This design was run with modified .lib files in place of the original ASAP7 PDK's. Gate delays, capacitances and power were changed (see the excerpt below), so these are not the results of the original ASAP7. The PDK's .lef, .gds and wire RC files are unchanged.

[src/rtl/ifetch_pkg.sv]
// Core definitions shared by the fetch front end.
// Entry layout and reset defaults live here.
package ifetch_pkg;

  localparam int XLEN = 32;
  localparam int INSTR_BYTES = 4;
  localparam logic [XLEN-1:0] RESET_PC_DEFAULT = 32'h0000_0000;

  typedef struct packed {
    logic [31:0] pc;
    logic [31:0] instr;
  } fetch_entry_t;

endpackage

[src/rtl/fetch_fifo.sv]
// Fetch queue of {pc, instr} entries.
// Head is a registered read of the next-cycle head slot.
module fetch_fifo
  import ifetch_pkg::*;
#(
  parameter int DEPTH = 2,
  localparam int AW = $clog2(DEPTH),
  localparam int CW = $clog2(DEPTH + 1)
) (
  input  logic         clk,
  input  logic         rst,
  input  logic         push,
  input  logic         pop,
  input  logic         flush,
  input  fetch_entry_t wdata,
  output logic [CW-1:0] count,
  output logic         full,
  output logic         empty,
  output fetch_entry_t head
);

  fetch_entry_t mem [DEPTH];

  logic [AW-1:0] rd_ptr;
  logic [AW-1:0] wr_ptr;
  logic [AW-1:0] rd_next;
  logic [AW-1:0] wr_next;
  logic [CW-1:0] cnt_next;
  fetch_entry_t  head_next;

  assign full  = (count == CW'(DEPTH));
  assign empty = (count == '0);

  always_comb begin
    rd_next  = pop  ? rd_ptr + AW'(1) : rd_ptr;
    wr_next  = push ? wr_ptr + AW'(1) : wr_ptr;
    cnt_next = count;
    unique case (1'b1)
      push && !pop: cnt_next = count + CW'(1);
      pop && !push: cnt_next = count - CW'(1);
      default:      cnt_next = count;
    endcase
    // Entry written this cycle becomes head when the queue drains to it.
    head_next = head;
    if (cnt_next != '0) begin
      if (push && (wr_ptr == rd_next))
        head_next = wdata;
      else
        head_next = mem[rd_next];
    end
  end

  always_ff @(posedge clk) begin
    if (push)
      mem[wr_ptr] <= wdata;
  end

  always_ff @(posedge clk) begin
    if (rst) begin
      rd_ptr <= '0;
      wr_ptr <= '0;
      count  <= '0;
      head   <= '0;
    end else if (flush) begin
      rd_ptr <= '0;
      wr_ptr <= '0;
      count  <= '0;
    end else begin
      rd_ptr <= rd_next;
      wr_ptr <= wr_next;
      count  <= cnt_next;
      head   <= head_next;
    end
  end

endmodule

[src/rtl/ifetch_unit.sv]
// Instruction fetch front end: PC, redirect handling
// and the fetch queue towards decode.
module ifetch_unit
  import ifetch_pkg::*;
#(
  parameter int DEPTH = 2,
  parameter logic [31:0] RESET_PC = RESET_PC_DEFAULT
) (
  input  logic        clk,
  input  logic        rst,
  output logic [31:0] imem_addr,
  input  logic [31:0] imem_rdata,
  input  logic        redirect_valid,
  input  logic [31:0] redirect_pc,
  output logic        out_valid,
  input  logic        out_ready,
  output logic [31:0] out_pc,
  output logic [31:0] out_instr,
  output logic        misalign
);

  localparam int CW = $clog2(DEPTH + 1);

  logic [31:0]   pc;
  logic          push;
  logic          pop;
  logic          full;
  logic          empty;
  logic [CW-1:0] count;
  fetch_entry_t  wdata;
  fetch_entry_t  head;

  assign imem_addr = pc;
  assign out_valid = !empty;
  assign pop       = out_valid && out_ready;
  assign push      = !redirect_valid && (!full || pop);
  assign out_pc    = head.pc;
  assign out_instr = head.instr;

  always_comb begin
    wdata.pc    = pc;
    wdata.instr = imem_rdata;
  end

  fetch_fifo #(
    .DEPTH(DEPTH)
  ) u_fifo (
    .clk  (clk),
    .rst  (rst),
    .push (push),
    .pop  (pop),
    .flush(redirect_valid),
    .wdata(wdata),
    .count(count),
    .full (full),
    .empty(empty),
    .head (head)
  );

  always_ff @(posedge clk) begin
    if (rst) begin
      pc       <= RESET_PC;
      misalign <= 1'b0;
    end else begin
      misalign <= redirect_valid
                  && (redirect_pc[1:0] != 2'b00);
      unique case (1'b1)
        redirect_valid:
          pc <= {redirect_pc[31:2], 2'b00};
        push:
          pc <= pc + 32'(INSTR_BYTES);
        default:
          pc <= pc;
      endcase
    end
  end

endmodule

[config.mk]
export PLATFORM = asap7
export DESIGN_NAME = ifetch_unit
export DESIGN_NICKNAME = d
export VERILOG_FILES = /design/src/rtl/ifetch_pkg.sv /design/src/rtl/fetch_fifo.sv /design/src/rtl/ifetch_unit.sv
export SDC_FILE = /design/constraint.sdc
export NUM_CORES = 1
export LEC_CHECK = 0
export ABC_AREA = 1
export BC_NLDM_LIB_FILES = /design/modified/asap7sc7p5t_AO_RVT_FF_nldm_211120.lib /design/modified/asap7sc7p5t_INVBUF_RVT_FF_nldm_220122.lib /design/modified/asap7sc7p5t_OA_RVT_FF_nldm_211120.lib /design/modified/asap7sc7p5t_SIMPLE_RVT_FF_nldm_211120.lib /design/modified/asap7sc7p5t_SEQ_RVT_FF_nldm_220123.lib
export BUFFER_PORTS_ARGS = -buffer_cell BUFx2_ASAP7_75t_R
export CELL_PAD_IN_SITES_DETAIL_PLACEMENT = 2
export CELL_PAD_IN_SITES_GLOBAL_PLACEMENT = 2
export CORE_MARGIN = 1.2
export CORE_UTILIZATION = 40
export CORNER = BC
export CTS_BUF_LIST = BUFx16f_ASAP7_75t_R
export DETAILED_ROUTE_END_ITERATION = 12
export PLACE_DENSITY_LB_ADDON = 0.1
export SLEW_MARGIN = 20
export SYNTH_ARGS = -nofsm -noshare
export SYNTH_HDL_FRONTEND = slang
export SYNTH_SLANG_ARGS = --single-unit
export TNS_END_PERCENT = 30
[constraint.sdc]
# times in ps, capacitances in fF
create_clock -name clk -period 340 [get_ports clk]
set_clock_uncertainty 15 [all_clocks]
set_input_delay 17 -clock clk [delete_from_list [all_inputs] [get_ports clk]]
set_output_delay 17 -clock clk [all_outputs]
set_load 5 [all_outputs]
[asap7_excerpts/config.mk]
# From asap7/config.mk (excerpt)
# The design's config.mk overrides what is set with ?=.
export DONT_USE_CELLS          = *x1p*_ASAP7* *xp*_ASAP7*
export DONT_USE_CELLS          += SDF* ICG*
export PLACE_DENSITY ?= 0.60
export MIN_ROUTING_LAYER       ?= M2
export MIN_CLK_ROUTING_LAYER   ?= M4
export MAX_ROUTING_LAYER       ?= M7
[asap7_excerpts/tech.lef]
# From asap7/lef/asap7_tech_1x_201209.lef (excerpt)
LAYER M2
  TYPE ROUTING ;
  DIRECTION HORIZONTAL ;
  WIDTH 0.018 ;
  PITCH 0.045 0.036 ;
END M2
LAYER M3
  TYPE ROUTING ;
  DIRECTION VERTICAL ;
  PITCH 0.036 ;
  WIDTH 0.018 ;
END M3
LAYER M4
  TYPE ROUTING ;
  DIRECTION HORIZONTAL ;
  PITCH 0.048 ;
  WIDTH 0.024 ;
END M4
LAYER M5
  TYPE ROUTING ;
  DIRECTION VERTICAL ;
  PITCH 0.048 ;
  WIDTH 0.024 ;
END M5
LAYER M6
  TYPE ROUTING ;
  DIRECTION HORIZONTAL ;
  PITCH 0.064 ;
  WIDTH 0.032 ;
END M6
LAYER M7
  TYPE ROUTING ;
  DIRECTION VERTICAL ;
  PITCH 0.064 ;
  WIDTH 0.032 ;
  TYPE ROUTING ;
  DIRECTION VERTICAL ;
END M7
# From asap7/lef/asap7sc7p5t_28_R_1x_220121a.lef (excerpt)
SITE asap7sc7p5t
  CLASS CORE ;
  SIZE 0.054 BY 0.270 ;
END asap7sc7p5t
[asap7_excerpts/setRC.tcl]
# From asap7/setRC.tcl (excerpt)
# Resistance in kohm and capacitance in fF, per um of wire. Final timing uses extracted values instead.
set_layer_rc -layer M2 -resistance 4.62311E-02 -capacitance 1.84542E-01
set_layer_rc -layer M3 -resistance 3.63251E-02 -capacitance 1.53955E-01
set_layer_rc -layer M4 -resistance 2.03083E-02 -capacitance 1.89434E-01
set_layer_rc -layer M5 -resistance 1.93005E-02 -capacitance 1.71593E-01
set_layer_rc -layer M6 -resistance 1.18619E-02 -capacitance 1.76146E-01
set_layer_rc -layer M7 -resistance 1.25311E-02 -capacitance 1.47030E-01
set_wire_rc -signal -resistance 3.23151E-02 -capacitance 1.73323E-01
set_wire_rc -clock -resistance 5.13971E-02 -capacitance 1.44549E-01
[asap7_excerpts/modified/cells.lib]
/* modified .lib (not the original values) */
/* Excerpt of the modified library that the flow read. It holds, for a selection of cell families,
   the type with the most total area after synthesis (run 1). Some cells of the worst setup path
   after synthesis (run 1) are included. Some of that path's arcs have their delay table, with only
   the index points near the path's slews and loads. Further tables are examples, with their first
   few index points only. Units and nominal conditions, the same in each file, are given once. Other
   cells, attributes and tables are omitted. */
/* /design/modified/asap7sc7p5t_AO_RVT_FF_nldm_211120.lib (modified) */
library (asap7sc7p5t_AO_RVT_FF_nldm_211120) {
  delay_model : table_lookup;
  capacitive_load_unit (1,ff);
  leakage_power_unit : "1pW";
  time_unit : "1ps";
  voltage_unit : "1V";
  nom_voltage : 0.77;
  lu_table_template (delay_template_7x7_x1) {
    variable_1 : input_net_transition;
    variable_2 : total_output_net_capacitance;
  }
  power_lut_template (power_template_7x7_x1) {
    variable_1 : input_transition_time;
    variable_2 : total_output_net_capacitance;
  }
  cell (AO21x1_ASAP7_75t_R) {
    area : 0.08748;
    leakage_power () {
      value : 81.1949;
    }
    pin (Y) {
      direction : output;
      function : "(A1 * A2) + (B)";
      max_capacitance : 46.08;
      internal_power () {
        related_pin : "B";
        when : "(!A1 * !A2)";
        rise_power (power_template_7x7_x1) {
          index_1 ("5, 10, 20");
          index_2 ("0.72, 1.44");
          values ( \
            "0.11958, 0.125206", \
            "0.113839, 0.118468", \
            "0.110477, 0.114673" \
          );
        }
      }
    }
    pin (A1) {
      direction : input;
      capacitance : 0.415405;
    }
    pin (A2) {
      direction : input;
      capacitance : 0.424896;
    }
    pin (B) {
      direction : input;
      capacitance : 0.42509;
    }
  }
  cell (AOI21x1_ASAP7_75t_R) {
    area : 0.11664;
    pin (Y) {
      direction : output;
      function : "(!A1 * !B) + (!A2 * !B)";
      max_capacitance : 23.04;
      timing () {
        related_pin : "A2";
        timing_sense : negative_unate;
        timing_type : combinational;
        cell_fall (delay_template_7x7_x1) {
          index_1 ("10, 20, 40");
          index_2 ("0.72, 1.44, 2.88, 5.76");
          values ( \
            "8.38425, 10.3002, 13.8579, 20.8464", \
            "9.99097, 12.1567, 16.1026, 23.3133", \
            "12.1334, 14.8603, 19.4481, 27.615" \
          );
        }
      }
    }
    pin (A1) {
      direction : input;
      capacitance : 0.830659;
    }
    pin (A2) {
      direction : input;
      capacitance : 0.730146;
    }
    pin (B) {
      direction : input;
      capacitance : 0.831885;
    }
  }
}
/* /design/modified/asap7sc7p5t_INVBUF_RVT_FF_nldm_220122.lib (modified) */
library (asap7sc7p5t_INVBUF_RVT_FF_nldm_211120) {
  lu_table_template (delay_template_7x7_x1) {
    variable_1 : input_net_transition;
    variable_2 : total_output_net_capacitance;
  }
  cell (BUFx10_ASAP7_75t_R) {
    area : 0.20412;
    pin (Y) {
      direction : output;
      function : "A";
      max_capacitance : 368.64;
      timing () {
        related_pin : "A";
        timing_sense : positive_unate;
        timing_type : combinational;
        cell_fall (delay_template_7x7_x1) {
          index_1 ("20, 40, 80");
          index_2 ("5.76, 11.52");
          values ( \
            "20.6808, 22.7986", \
            "26.2898, 28.4932", \
            "34.0656, 36.4458" \
          );
        }
      }
    }
    pin (A) {
      direction : input;
      capacitance : 1.21521;
    }
  }
  cell (BUFx2_ASAP7_75t_R) {
    area : 0.0729;
    leakage_power () {
      value : 73.9318;
    }
    pin (Y) {
      direction : output;
      function : "A";
      max_capacitance : 92.16;
    }
    pin (A) {
      direction : input;
      capacitance : 0.525108;
    }
  }
  cell (INVx1_ASAP7_75t_R) {
    area : 0.04374;
    leakage_power () {
      value : 19.5697;
    }
    pin (Y) {
      direction : output;
      function : "!A";
      max_capacitance : 46.08;
      timing () {
        related_pin : "A";
        timing_sense : negative_unate;
        timing_type : combinational;
        cell_fall (delay_template_7x7_x1) {
          index_1 ("5, 10, 20");
          index_2 ("0.72, 1.44");
          values ( \
            "4.31808, 5.86849", \
            "5.4376, 7.30177", \
            "6.84609, 9.34738" \
          );
        }
      }
    }
    pin (A) {
      direction : input;
      capacitance : 0.629019;
    }
  }
}
/* /design/modified/asap7sc7p5t_OA_RVT_FF_nldm_211120.lib (modified) */
library (asap7sc7p5t_OA_RVT_FF_nldm_211120) {
  lu_table_template (delay_template_7x7_x1) {
    variable_1 : input_net_transition;
    variable_2 : total_output_net_capacitance;
  }
  cell (OA21x2_ASAP7_75t_R) {
    area : 0.10206;
    leakage_power () {
      value : 92.3465;
    }
    pin (Y) {
      direction : output;
      function : "(A1 * B) + (A2 * B)";
      max_capacitance : 92.16;
      timing () {
        related_pin : "A1";
        timing_sense : positive_unate;
        timing_type : combinational;
        cell_rise (delay_template_7x7_x1) {
          index_1 ("5, 10, 20");
          index_2 ("1.44, 2.88, 5.76");
          values ( \
            "14.0443, 16.3166, 20.209", \
            "15.3566, 17.6295, 21.5188", \
            "17.8726, 20.1221, 24.0035" \
          );
        }
      }
    }
    pin (A1) {
      direction : input;
      capacitance : 0.593623;
    }
    pin (A2) {
      direction : input;
      capacitance : 0.62255;
    }
    pin (B) {
      direction : input;
      capacitance : 0.610868;
    }
  }
}
/* /design/modified/asap7sc7p5t_SIMPLE_RVT_FF_nldm_211120.lib (modified) */
library (asap7sc7p5t_SIMPLE_RVT_FF_nldm_250407) {
  lu_table_template (delay_template_7x7) {
    variable_1 : input_net_transition;
    variable_2 : total_output_net_capacitance;
  }
  power_lut_template (power_template_7x7) {
    variable_1 : input_transition_time;
    variable_2 : total_output_net_capacitance;
  }
  cell (AND3x1_ASAP7_75t_R) {
    area : 0.08748;
    cell_leakage_power : 52.8755;
    leakage_power () {
      value : 52.8755;
    }
    pin (Y) {
      direction : output;
      function : "(A * B * C)";
      max_capacitance : 46.08;
      timing () {
        related_pin : "A";
        timing_sense : positive_unate;
        timing_type : combinational;
        cell_rise (delay_template_7x7) {
          index_1 ("5, 10, 20");
          index_2 ("0.72, 1.44, 2.88");
          values ( \
            "16.5154, 19.1996, 23.783", \
            "17.8321, 20.5013, 25.0776", \
            "20.442, 23.1253, 27.716" \
          );
        }
      }
    }
    pin (A) {
      direction : input;
      capacitance : 0.509591;
    }
    pin (B) {
      direction : input;
      capacitance : 0.477709;
    }
    pin (C) {
      direction : input;
      capacitance : 0.503425;
    }
  }
  cell (NAND2x1_ASAP7_75t_R) {
    area : 0.08748;
    cell_leakage_power : 88.3576;
    leakage_power () {
      value : 88.3576;
    }
    pin (Y) {
      direction : output;
      function : "(!A) + (!B)";
      max_capacitance : 46.08;
    }
    pin (A) {
      direction : input;
      capacitance : 1.00345;
    }
    pin (B) {
      direction : input;
      capacitance : 1.00491;
    }
  }
  cell (NAND2x2_ASAP7_75t_R) {
    area : 0.1458;
    pin (Y) {
      direction : output;
      function : "(!A) + (!B)";
      max_capacitance : 92.16;
      timing () {
        related_pin : "B";
        timing_sense : negative_unate;
        timing_type : combinational;
        cell_rise (delay_template_7x7) {
          index_1 ("40, 80");
          index_2 ("2.88, 5.76, 11.52");
          values ( \
            "13.1693, 17.6702, 24.7205", \
            "17.8627, 23.7724, 33.0373" \
          );
        }
      }
    }
    pin (A) {
      direction : input;
      capacitance : 1.95215;
    }
    pin (B) {
      direction : input;
      capacitance : 2.06624;
    }
  }
  cell (NOR2x1_ASAP7_75t_R) {
    area : 0.08748;
    cell_leakage_power : 27.5237;
    leakage_power () {
      value : 27.5237;
    }
    pin (Y) {
      direction : output;
      function : "(!A * !B)";
      max_capacitance : 46.08;
      internal_power () {
        related_pin : "B";
        rise_power (power_template_7x7) {
          index_1 ("5, 10");
          index_2 ("0.72, 1.44, 2.88");
          values ( \
            "0.524499, 0.536621, 0.546369", \
            "0.511023, 0.521075, 0.534322" \
          );
        }
      }
    }
    pin (A) {
      direction : input;
      capacitance : 0.838869;
    }
    pin (B) {
      direction : input;
      capacitance : 0.850226;
    }
  }
  cell (NOR2x2_ASAP7_75t_R) {
    area : 0.1458;
    pin (Y) {
      direction : output;
      function : "(!A * !B)";
      max_capacitance : 92.16;
      timing () {
        related_pin : "A";
        timing_sense : negative_unate;
        timing_type : combinational;
        cell_fall (delay_template_7x7) {
          index_1 ("20, 40");
          index_2 ("5.76, 11.52, 23.04");
          values ( \
            "14.1858, 19.9462, 31.2881", \
            "18.3348, 25.1921, 36.722" \
          );
        }
      }
    }
    pin (A) {
      direction : input;
      capacitance : 1.6234;
    }
    pin (B) {
      direction : input;
      capacitance : 1.71447;
    }
  }
  cell (OR2x2_ASAP7_75t_R) {
    area : 0.08748;
    cell_leakage_power : 119.615;
    leakage_power () {
      value : 119.615;
    }
    pin (Y) {
      direction : output;
      function : "(A) + (B)";
      max_capacitance : 92.16;
      timing () {
        related_pin : "A";
        timing_sense : positive_unate;
        timing_type : combinational;
        cell_rise (delay_template_7x7) {
          index_1 ("5, 10, 20");
          index_2 ("1.44, 2.88");
          values ( \
            "11.1413, 12.9784", \
            "12.3586, 14.191", \
            "14.653, 16.4853" \
          );
        }
      }
    }
    pin (A) {
      direction : input;
      capacitance : 0.430589;
    }
    pin (B) {
      direction : input;
      capacitance : 0.429032;
    }
  }
  cell (TIELOx1_ASAP7_75t_R) {
    area : 0.04374;
    cell_leakage_power : 1.03192;
    leakage_power () {
      value : 1.03192;
    }
    pin (L) {
      direction : output;
      function : "0";
    }
  }
  cell (XOR2x2_ASAP7_75t_R) {
    area : 0.16038;
    cell_leakage_power : 189.264;
    leakage_power () {
      value : 189.264;
    }
    pin (Y) {
      direction : output;
      function : "(A * !B) + (!A * B)";
      max_capacitance : 92.16;
      timing () {
        related_pin : "A";
        timing_sense : non_unate;
        timing_type : combinational;
        cell_rise (delay_template_7x7) {
          index_1 ("5, 10");
          index_2 ("1.44, 2.88, 5.76");
          values ( \
            "24.6444, 27.4026, 32.0978", \
            "26.2099, 28.9724, 33.6667" \
          );
        }
      }
    }
    pin (A) {
      direction : input;
      capacitance : 0.886285;
    }
    pin (B) {
      direction : input;
      capacitance : 0.962749;
    }
  }
}
/* /design/modified/asap7sc7p5t_SEQ_RVT_FF_nldm_220123.lib (modified) */
library (asap7sc7p5t_SEQ_RVT_FF_nldm_220123) {
  lu_table_template (delay_template_7x7) {
    variable_1 : input_net_transition;
    variable_2 : total_output_net_capacitance;
  }
  power_lut_template (passive_power_template_7x1) {
    variable_1 : input_transition_time;
  }
  cell (DFFHQNx1_ASAP7_75t_R) {
    area : 0.2916;
    leakage_power () {
      value : 141.656;
    }
    pin (QN) {
      direction : output;
      function : "IQN";
      max_capacitance : 46.08;
      timing () {
        related_pin : "CLK";
        timing_sense : non_unate;
        timing_type : rising_edge;
        cell_fall (delay_template_7x7) {
          index_1 ("5, 10");
          index_2 ("2.88, 5.76, 11.52");
          values ( \
            "55.2821, 67.0659, 86.7201", \
            "57.3163, 69.0988, 88.7335" \
          );
        }
      }
    }
    pin (CLK) {
      direction : input;
      capacitance : 0.490689;
      internal_power () {
        when : "(!D * !QN)";
        fall_power (passive_power_template_7x1) {
          index_1 ("5, 10, 20");
          values ( \
            "0.970818, 0.962981, 0.956007" \
          );
        }
      }
    }
    pin (D) {
      direction : input;
      capacitance : 0.584069;
    }
    ff (IQN,IQNN) {
      clocked_on : "CLK";
      next_state : "!D";
    }
  }
}
(results with the modified .lib)
* After elaboration in Yosys (flattened, before gate mapping)
Memory sizes are Yosys's and may differ from the RTL's. A register that Yosys moved wholly into a read port is not among the register bits.
Index checks and enable logic that the tools add are counted.
** Storage, ports and cells
- Memory bits (writable) :: 128
- Memories :: 1
- Output and inout port bits :: 98
- Flip-flop bits (word level) :: 37
- Input bits :: 68
** Operators by class
- Multiplexer cells :: 5
- Reductions and logical operators :: 17
- Add/sub/neg operators :: 5
- Eq/ne operators :: 1
- Bitwise logic cells :: 1
** Memories
- u_fifo.mem :: depth 2, bits a word 64, rd ports 1, clocked after Yosys merged registers in 1, write ports 1, line fetch_fifo.sv:22 : fetch_entry_t mem [DEPTH];
** Operators with widths (count)
- $pmux W32 S2 :: 1
- $add A32 B3 Y32 const B :: 1
- $reduce_bool A2 Y1 :: 3
- $logic_and A1 B1 Y1 :: 5
- $logic_not A1 Y1 :: 5
- $pmux W2 S2 :: 1
- $mux W1 :: 3
- $add A1 B1 Y1 const B :: 2
- $add A2 B1 Y2 const B :: 1
- $eq A2 B2 Y1 const B :: 1
- $logic_not A2 Y1 :: 1
- $reduce_and A2 Y1 :: 1
- $reduce_or A2 Y1 :: 1
- $sub A2 B1 Y2 const B :: 1
- $logic_or A1 B1 Y1 :: 1
- $not A1 Y1 :: 1

* Depth between registers and ports, before layout
Gate-level depths: netlist (run 1).
- Depth after elaboration :: 10
- Depth in mapped cells :: 11
- Gate-level depth less buffers :: 10

* Hierarchy
From an unflattened synthesis (run 1), not the netlist that was laid out.
** Second synthesis, totals
- Cell total of the unflattened synthesis :: 1868
- Area, all modules :: 218.904 um2
** Modules (own cells, without submodules)
- fetch_fifo :: times used 1, cells an instance 1560, area an instance 181.448 um2, sequential area each 57.154 um2
- ifetch_unit :: times used 1, cells an instance 308, area an instance 37.456 um2, sequential area each 9.040 um2

* Least setup slack after synthesis (run 1)
Ideal clock, no wire load.
- Path type :: register -> register
- Start point :: reg u_fifo.count[1]
- End point :: reg u_fifo.head[10] (netlist name)
- Stages on the path, launching flop included :: 11
- Arrival :: 196.5 ps
- Path buffers :: 1
- Required time :: 304.8 ps
- Period minus slack after synthesis :: 231.6 ps
- Setup slack :: 108.4 ps
- Cell sequence :: DFFHQNx1 > NAND2x2 > AOI21x1 > NOR2x2 > INVx1 > NOR2x1 > NOR2x2 > BUFx10 > NOR2x1 > NOR3x1 > NOR2x1
** Between the ends
- Word-level cells in the longest chain between the ends :: 10
** Ends and longest elaborated chain
- start, declared :: line fetch_fifo.sv:16 : output logic [CW-1:0] count,
- start signal, assigned :: line fetch_fifo.sv:71 : count <= cnt_next;
- $logic_not A2 Y1 (*) :: line fetch_fifo.sv:32 : assign empty = (count == '0);
- $logic_not A1 Y1 (*) :: line ifetch_unit.sv:34 : assign out_valid = !empty;
- named net out_valid :: line ifetch_unit.sv:15 : output logic out_valid,
- $logic_and A1 B1 Y1 (*) :: line ifetch_unit.sv:35 : assign pop = out_valid && out_ready;
- $logic_or A1 B1 Y1 :: line ifetch_unit.sv:36 : assign push = !redirect_valid && (!full || pop);
- $logic_and A1 B1 Y1 :: line ifetch_unit.sv:36
- $logic_not A1 Y1 :: line fetch_fifo.sv:40 : pop && !push: cnt_next = count - CW'(1);
- $logic_and A1 B1 Y1 :: line fetch_fifo.sv:40
- $pmux W2 S2 :: line fetch_fifo.sv:38 : unique case (1'b1)
- $reduce_bool A2 Y1 :: line fetch_fifo.sv:45 : if (cnt_next != '0) begin
- $reduce_and A2 Y1 (no source line)
Mark *: on every way through the listed nets, which the timed path passes. The rest lies on a longest branch.
A chain may end at the register's enable or synchronous reset.

* Worst setup path in the final report (run 1)
- Start point :: reg u_fifo.count[0]
- End point :: reg pc[4] (netlist: imem_addr[4])
** Between the ends
- Word-level cells in the longest chain between the ends :: 6
** Ends and longest elaborated chain
- $logic_not A2 Y1 :: line fetch_fifo.sv:32
- $logic_not A1 Y1 :: line ifetch_unit.sv:34
- $logic_and A1 B1 Y1 :: line ifetch_unit.sv:35
- $logic_or A1 B1 Y1 (*) :: line ifetch_unit.sv:36
- $logic_and A1 B1 Y1 (*) :: line ifetch_unit.sv:36
- $pmux W32 S2 / $reduce_bool A2 Y1 (equally long branches)
- end signal, assigned :: line ifetch_unit.sv:69 : pc <= {redirect_pc[31:2], 2'b00};
- end signal, assigned :: line ifetch_unit.sv:71 : pc <= pc + 32'(INSTR_BYTES);
- end signal, assigned :: line ifetch_unit.sv:73 : pc <= pc;
- end, declared :: line ifetch_unit.sv:24 : logic [31:0] pc;
Every way passes the cells marked *; elsewhere a longest branch is shown, timed or not.

* Cells and area after synthesis (run 1), for the excerpt's cell types
** Cells by type
- DFFHQNx1 :: count 221, total area 64.444 um2
- NOR2x1 :: count 291, total area 25.457 um2
- AO21x1 :: count 192, total area 16.796 um2
- BUFx2 :: count 192, total area 13.997 um2
- NAND2x1 :: count 112, total area 9.798 um2
- INVx1 :: count 211, total area 9.229 um2
- OA21x2 :: count 90, total area 9.185 um2
- AOI21x1 :: count 15, total area 1.750 um2
- AND3x1 :: count 8, total area 0.700 um2
- XOR2x2 :: count 3, total area 0.481 um2
- NOR2x2 :: count 3, total area 0.437 um2
- OR2x2 :: count 4, total area 0.350 um2
- BUFx10 :: count 1, total area 0.204 um2
- NAND2x2 :: count 1, total area 0.146 um2
- TIELOx1 :: count 1, total area 0.044 um2
- other types (16) :: count 222, total area 32.120 um2
- total :: count 1567, total area 185.137 um2

* Slew, load and delay along the worst setup path after synthesis (run 1)
Ideal clock, no wire load.
** Launch
- Path type :: register -> register
- Launch clock arrival :: 0.0 ps
** Arc by arc
- DFFHQNx1 :: timing arc CLK->QN, transitions rise->fall, input transition 0.0 ps, load capacitance 4.33 fF, arc delay 59.2 ps
- NAND2x2 :: timing arc B->Y, transitions fall->rise, input transition 41.9 ps, load capacitance 6.73 fF, arc delay 19.2 ps
- AOI21x1 :: timing arc A2->Y, transitions rise->fall, input transition 23.7 ps, load capacitance 1.71 fF, arc delay 13.4 ps
- NOR2x2 :: timing arc B->Y, transitions fall->rise, input transition 17.7 ps, load capacitance 5.86 fF, arc delay 13.4 ps
- INVx1 :: timing arc A->Y, transitions rise->fall, input transition 18.9 ps, load capacitance 0.85 fF, arc delay 7.1 ps
- NOR2x1 :: timing arc B->Y, transitions fall->rise, input transition 8.3 ps, load capacitance 6.73 fF, arc delay 19.0 ps
- NOR2x2 :: timing arc A->Y, transitions rise->fall, input transition 35.4 ps, load capacitance 8.94 fF, arc delay 21.0 ps
- BUFx10 :: timing arc A->Y, transitions fall->fall, input transition 26.5 ps, load capacitance 8.39 fF, arc delay 23.5 ps
- NOR2x1 :: timing arc A->Y, transitions fall->rise, input transition 10.0 ps, load capacitance 1.11 fF, arc delay 7.7 ps
- NOR3x1 :: timing arc A->Y, transitions rise->fall, input transition 8.7 ps, load capacitance 0.85 fF, arc delay 6.8 ps
- NOR2x1 :: timing arc B->Y, transitions fall->rise, input transition 12.8 ps, load capacitance 0.58 fF, arc delay 6.2 ps
** At the end point
- Arrival :: 196.5 ps
- Required time :: 304.8 ps
- Setup slack :: 108.4 ps

(results with the modified .lib)
==> results of run 1 <==
power by group:
group / total (mW) / leakage, nW / switching (mW) / internal, mW
sequential: 1.61 / 33.1 / 0.0761 / 1.53
clock: 0.791 / 4.43 / 0.367 / 0.423
combinational: 0.714 / 65.8 / 0.351 / 0.363
cell type report:
type / instances / area share
Clock buffer: 15 / 0.0226
Clock inverter: 10 / 0.00329
Inverter: 212 / 0.0437
Multi-Input combinational cell: 911 / 0.443
Sequential cell: 221 / 0.303
Tap cell: 158 / 0.0217
Tie cell: 4 / 0.000823
Timing Repair Buffer: 457 / 0.161
through the flow:
stage | cells | hold slack, ps
global placement | 1686 | 17.1
finish | 1988 | 4.03
CTS | 1988 | 0.484
global route | 1988 | 1.58
detailed placement | 1686 | 16.9
floorplan | 1570 | 1.16
kinds of logic after synthesis:
| family | count (synthesis) | synth area share |
|---|---|---|
| AOI/OAI and AO/OA | 343 | 0.182 |
| buffers and inverters | 434 | 0.143 |
| xor gates and xnor gates | 3 | 0.00260 |
| DFF | 221 | 0.348 |
| other | 1 | 0.000236 |
| and+or+nand+nor | 565 | 0.324 |
layer usage:
| metal | global-route usage | vias up | routed length, um |
|---|---|---|---|
| M1 | - | 5303 | - |
| M2 | 0.221 | 7260 | 1940 |
| M3 | 0.201 | 341 | 2210 |
| M4 | 0.0171 | 110 | 217 |
| M5 | 0.0198 | 0 | 139 |
| M6 | 0 | 0 | 0 |
| M7 | 0 | - | 0 |
layout by cell type (no fill, tap or decap), types with 10 or more instances in the layout:
master	count
AO21x1	191
DFFHQNx1	221
BUFx6f	12
AOI21x1	15
AOI22x1	10
NOR2x1	290
NAND3x1	14
NOR3x1	127
BUFx2	438
BUFx16f	15
OAI21x1	19
INVx1	212
OA21x2	90
NAND2x1	112
state kept, by name, indices dropped and copies added, names as in the netlist:
register / cells
u_fifo.wr_ptr: 1
imem_addr: 30
u_fifo.count: 2
misalign: 1
u_fifo.head: 62
u_fifo.mem: 124
u_fifo.rd_ptr: 1
worst max-delay path: stages (launching register included):
cell,delay [ps]
DFFHQNx1,63
INVx1,12
OR3x1,34
INVx2,15
NOR2x2,8
BUFx3,35
AOI22x1,24
BUFx2,17
OA21x2,13
BUFx2,12
NOR2x1,5
BUFx2,17
worst max path at each step:
stage / from / endpoint / slack, ps / cells after the start
floorplan: u_fifo.count[1]$_SDFF_PP0_ / u_fifo.head[10]$_SDFFE_PP0P_ / 108 / 10
global placement: u_fifo.count[0]$_SDFF_PP0_ / u_fifo.head[53]$_SDFFE_PP0P_ / 63 / 10
detailed placement: u_fifo.count[0]$_SDFF_PP0_ / u_fifo.head[53]$_SDFFE_PP0P_ / 57 / 10
CTS: u_fifo.count[0]$_SDFF_PP0_ / imem_addr[4]$_SDFFE_PP0P_ / 60 / 11
global route: u_fifo.count[0]$_SDFF_PP0_ / u_fifo.mem[0][23]$_DFFE_PP_ / 49 / 7
finish: u_fifo.count[0]$_SDFF_PP0_ / imem_addr[4]$_SDFFE_PP0P_ / 56 / 11
==> flow_summary_export.csv, run 1 <==
group,metric,value,unit
cts,cts-root-buf,"BUFx16f",
floorplan,row_count,79,
yosys,async_reset_ff_frac,0,
routing,antenna_left,0,
yosys,synthDistinctLibCells,31,
global_routing,grt_max_degree,89,
yosys,synth.avg_cell_area,0.118,um2
final_layout,final_util,0.465,
floorplan,io_pins,166,
yosys,yosysTopAreaCell,"DFFHQNx1",
routing,viasPerCell,6.55,
worst_setup_path,r2r_end,"imem_addr[4]$_SDFFE_PP0P_",
yosys,yosysMostFrequentCell,"NOR2x1",
final_layout,fillers,3128,
hold_path,whs_endpoint,"imem_addr[19]$_SDFFE_PP0P_",
final_layout,multi_input_area,94.2,um2
sta,worstMarginPinSlew,168,ps
place,dpl_cell_area,187,um2
final_layout,ff_latch_area,64.4,um2
cts,cts_made_buffers,15,
cts,post_cts.repair.setup_buffers,0,
sta,fmax,3.52,GHz
floorplan,start_util,0.405,
yosys,yosysTopAreaCellShare,0.348,
yosys,ys_warn_count,1,
floorplan,die_h,23.9,um
worst_setup_path,regToRegSetupSlack,56,ps
worst_setup_path,r2r.worst_path.cells,11,
final_layout,fin_area,213,um2
yosys,synth_cells,1567,
global_routing,gr-total-overflow,0,
yosys,synth_area_leaders,"DFFHQNx1 35%, NOR2x1 14%, NOR3x1 11%",
yosys,synth-seq-cells,221,
sta,setup_violations,0,
floorplan,die_area,572,um2
power_and_ir_drop,cellLeakagePower,103,nW
routing,drt-pass1-iter-count,6,
hold_path,hold_class,"primary input to register",
worst_setup_path,cp-start-kind,"register",
outcome,status,"complete, no violations",
yosys,ys_top_cells_by_count,"291 x NOR2x1, 221 x DFFHQNx1, 211 x INVx1",
worst_setup_path,r2r_start,"u_fifo.count[0]$_SDFF_PP0_",
cts,cts.path.max_buffers,3,
sta,finalHoldViolations,0,
routing,wl_per_cell,2.26,um
cts,cts_tree,"done",
global_routing,grt_pass1_vias,13400,
place,place_congestion,0.540,
final_layout,layout.nets,1890,
cts,htreeDepth,1,
job,max_cap_violations,0,
sta,fin_crit_sh,0.835,
floorplan,die_x,23.9,um
place,dp_hpwl,2.81,mm
sta,final_max_slew_viol_count,0,
hold_path,hold_path_startpoint,"rst",
cts,cts_sinks,221,
yosys,ys.flop_type,"DFFHQNx1",
worst_setup_path,worstSetupEndpointType,"register",
worst_setup_path,crit_fanout,26,
place,io_buffers,161,
routing,drc,0,
worst_setup_path,path_class,"register to register",
final_layout,areaGrowthSynthToFinish,14.8,%
yosys,synth_seq_area_share,0.348,
place,pre_cts_ws,57.4,ps
sta,finalSetupTns,0,ps
power_and_ir_drop,power.total,3.11,mW
routing,vias,13000,
sta,relSlewSlack,0.474,
worst_setup_path,cp.required,376,ps
routing,totalWireLength,4.50,mm
cts,clkSlewWorstSetupHoldPaths,14,ps
power_and_ir_drop,p_per_area,14600,nW/um2
routing,drt_iter0_drc,138,
sta,grt_setup_unrepaired,"no",
floorplan,coreArea,457,um2
final_layout,antenna_cells,0,
power_and_ir_drop,ir_worst_vdd,6.29,mV
global_routing,grtUsageTotal,0.0949,
final_layout,drive_gt1_frac,0.325,
cts,cts_hold_buf,277,
cts,insertion_delay,54,ps
sta,fin_ws,56.2,ps
worst_setup_path,cp.arrival,320,ps
global_routing,grt_pass1_wl,7.03,mm
sta,min_period,284,ps
cts,cts_resized,0,
hold_path,worst_hold_path.num_cells,3,
yosys,syn_area,185,um2
No activity file was read; power rests on OpenSTA's default activity.
==> run 2, diff against run 1 <==
CORE_UTILIZATION = 38   (was 40)
clock period = 300 ps   (was 340 ps; I/O delays follow)
(results with the modified .lib)
==> flow_summary_export.csv, run 2 (synthesized netlist as in run 1, its figures left out) <==
group,metric,value,unit
global_routing,grt_pass1_wl,6.94,mm
power_and_ir_drop,p_per_area,16500,nW/um2
cts,cts.path.max_buffers,3,
routing,route.m4.wl,212,um
job,max_cap_violations,0,
routing,totalWireLength,4.47,mm
power_and_ir_drop,ir_worst_vdd,8.02,mV
sta,fin_hold_ws,3.87,ps
sta,finalHoldViolations,0,
worst_setup_path,crit_fanout,79,
sta,fmax,3.53,GHz
hold_path,hold_class,"primary input to register",
final_layout,top_register,"u_fifo.mem",
worst_setup_path,cp-start-kind,"register",
place,io_buffers,161,
routing,top_layer,"M5",
routing,antenna_left,0,
cts,post_cts.repair.setup_buffers,0,
routing,drt-pass1-iter-count,4,
floorplan,die_h,24.5,um
worst_setup_path,cp.required,327,ps
global_routing,grtUsageTotal,0.0898,
sta,min_period,283,ps
cts,cts_made_buffers,15,
final_layout,final_cell_mix,"444 x BUFx2, 290 x NOR2x1, 221 x DFFHQNx1",
cts,htreeDepth,1,
final_layout,antenna_cells,0,
global_routing,gr-total-overflow,0,
worst_setup_path,r2r.worst_path.cells,9,
worst_setup_path,path_class,"register to register",
floorplan,die_area,599,um2
floorplan,row_count,81,
sta,final_max_slew_viol_count,0,
final_layout,areaGrowthSynthToFinish,15.6,%
global_routing,grt_max_degree,84,
power_and_ir_drop,cellLeakagePower,104,nW
place,dp_hpwl,2.83,mm
worst_setup_path,worstSetupEndpointType,"register",
cts,cts_tree,"done",
routing,wl_per_cell,2.23,um
sta,relSlewSlack,0.304,
routing,vias,13000,
routing,wl_m3,2.14,mm
floorplan,io_pins,166,
sta,setup_violations,0,
outcome,status,"complete, no violations",
routing,drt_iter0_drc,142,
cts,cts_resized,0,
cts,clkSlewWorstSetupHoldPaths,14,ps
cts,cts-root-buf,"BUFx16f",
sta,fin_crit_sh,0.944,
final_layout,largest_reg_flops,124,
sta,worstMarginPinSlew,223,ps
sta,finalSetupTns,0,ps
final_layout,drive_gt1_frac,0.331,
floorplan,coreArea,481,um2
global_routing,grt_pass1_vias,13200,
sta,grt_setup_unrepaired,"no",
hold_path,worst_hold_path.num_cells,7,
worst_setup_path,cp.arrival,311,ps
final_layout,layout.nets,1903,
routing,wirelength_m2,1.99,mm
routing,viasPerCell,6.50,
place,place_congestion,0.536,
power_and_ir_drop,power.total,3.54,mW
final_layout,final_common_cell,"BUFx2",
floorplan,start_util,0.385,
routing,drc,0,
cts,insertion_delay,54,ps
floorplan,die_x,24.5,um
cts,cts_sinks,221,
## run 2: cell type report
type,count,area (um2)
Clock buffer,15,4.81
Clock inverter,11,0.831
Fill cell,3212,267
Inverter,212,9.29
Multi-Input combinational cell,911,94.2
Sequential cell,221,64.4
Tap cell,162,4.72
Tie cell,4,0.175
Timing Repair Buffer,470,35.6
## run 2: report_power, final
part | internal (mW) | switching (mW) | leakage (nW)
registers | 1.73 | 0.0877 | 33.1
clock network | 0.484 | 0.424 | 4.50
logic | 0.418 | 0.395 | 66.7
## run 2: metrics by stage
step	instance area, um2	utilization	cells	setup slack, ps
2_1_floorplan	185	-	1570	68.4
3_3_place_gp	188	0.391	1697	50.5
3_5_place_dp	188	0.391	1697	47.4
4_1_cts	214	0.445	2006	39.9
5_1_grt	214	0.445	2006	10.6
6_report	214	0.445	2006	16.8
## run 2: worst max-delay path: stages (launching register included)
cell	delay, ps
DFFHQNx1	65
NAND2x2	13
NAND2x1	6
NOR2x1	8
NOR2x2	10
BUFx6f	21
OA21x2	41
NOR2x1	8
NOR3x1	8
NOR2x1	8
## run 2: metal layers
layer,vias to the layer above,GRT usage
M3,353,0.186
M2,7238,0.216
M7,-,0
M1,5330,-
M6,0,0
M5,0,0.0177
M4,120,0.0151
## run 2: what timing repair did
item	CTS	global route
hold endpoints to repair	137	0
endpoints found under the setup margin	0	0
hold buffers	283	0
## run 2: worst paths after layout
path / from / to / slack (ps)
hold reg to reg: u_fifo.head[36]$_SDFFE_PP0P_ / u_fifo.head[36]$_SDFFE_PP0P_ / 43
hold / removal: redirect_pc[29] / imem_addr[29]$_SDFFE_PP0P_ / 4
setup reg to reg: u_fifo.count[1]$_SDFF_PP0_ / u_fifo.head[50]$_SDFFE_PP0P_ / 17
setup / recovery: u_fifo.count[1]$_SDFF_PP0_ / u_fifo.head[50]$_SDFFE_PP0P_ / 17
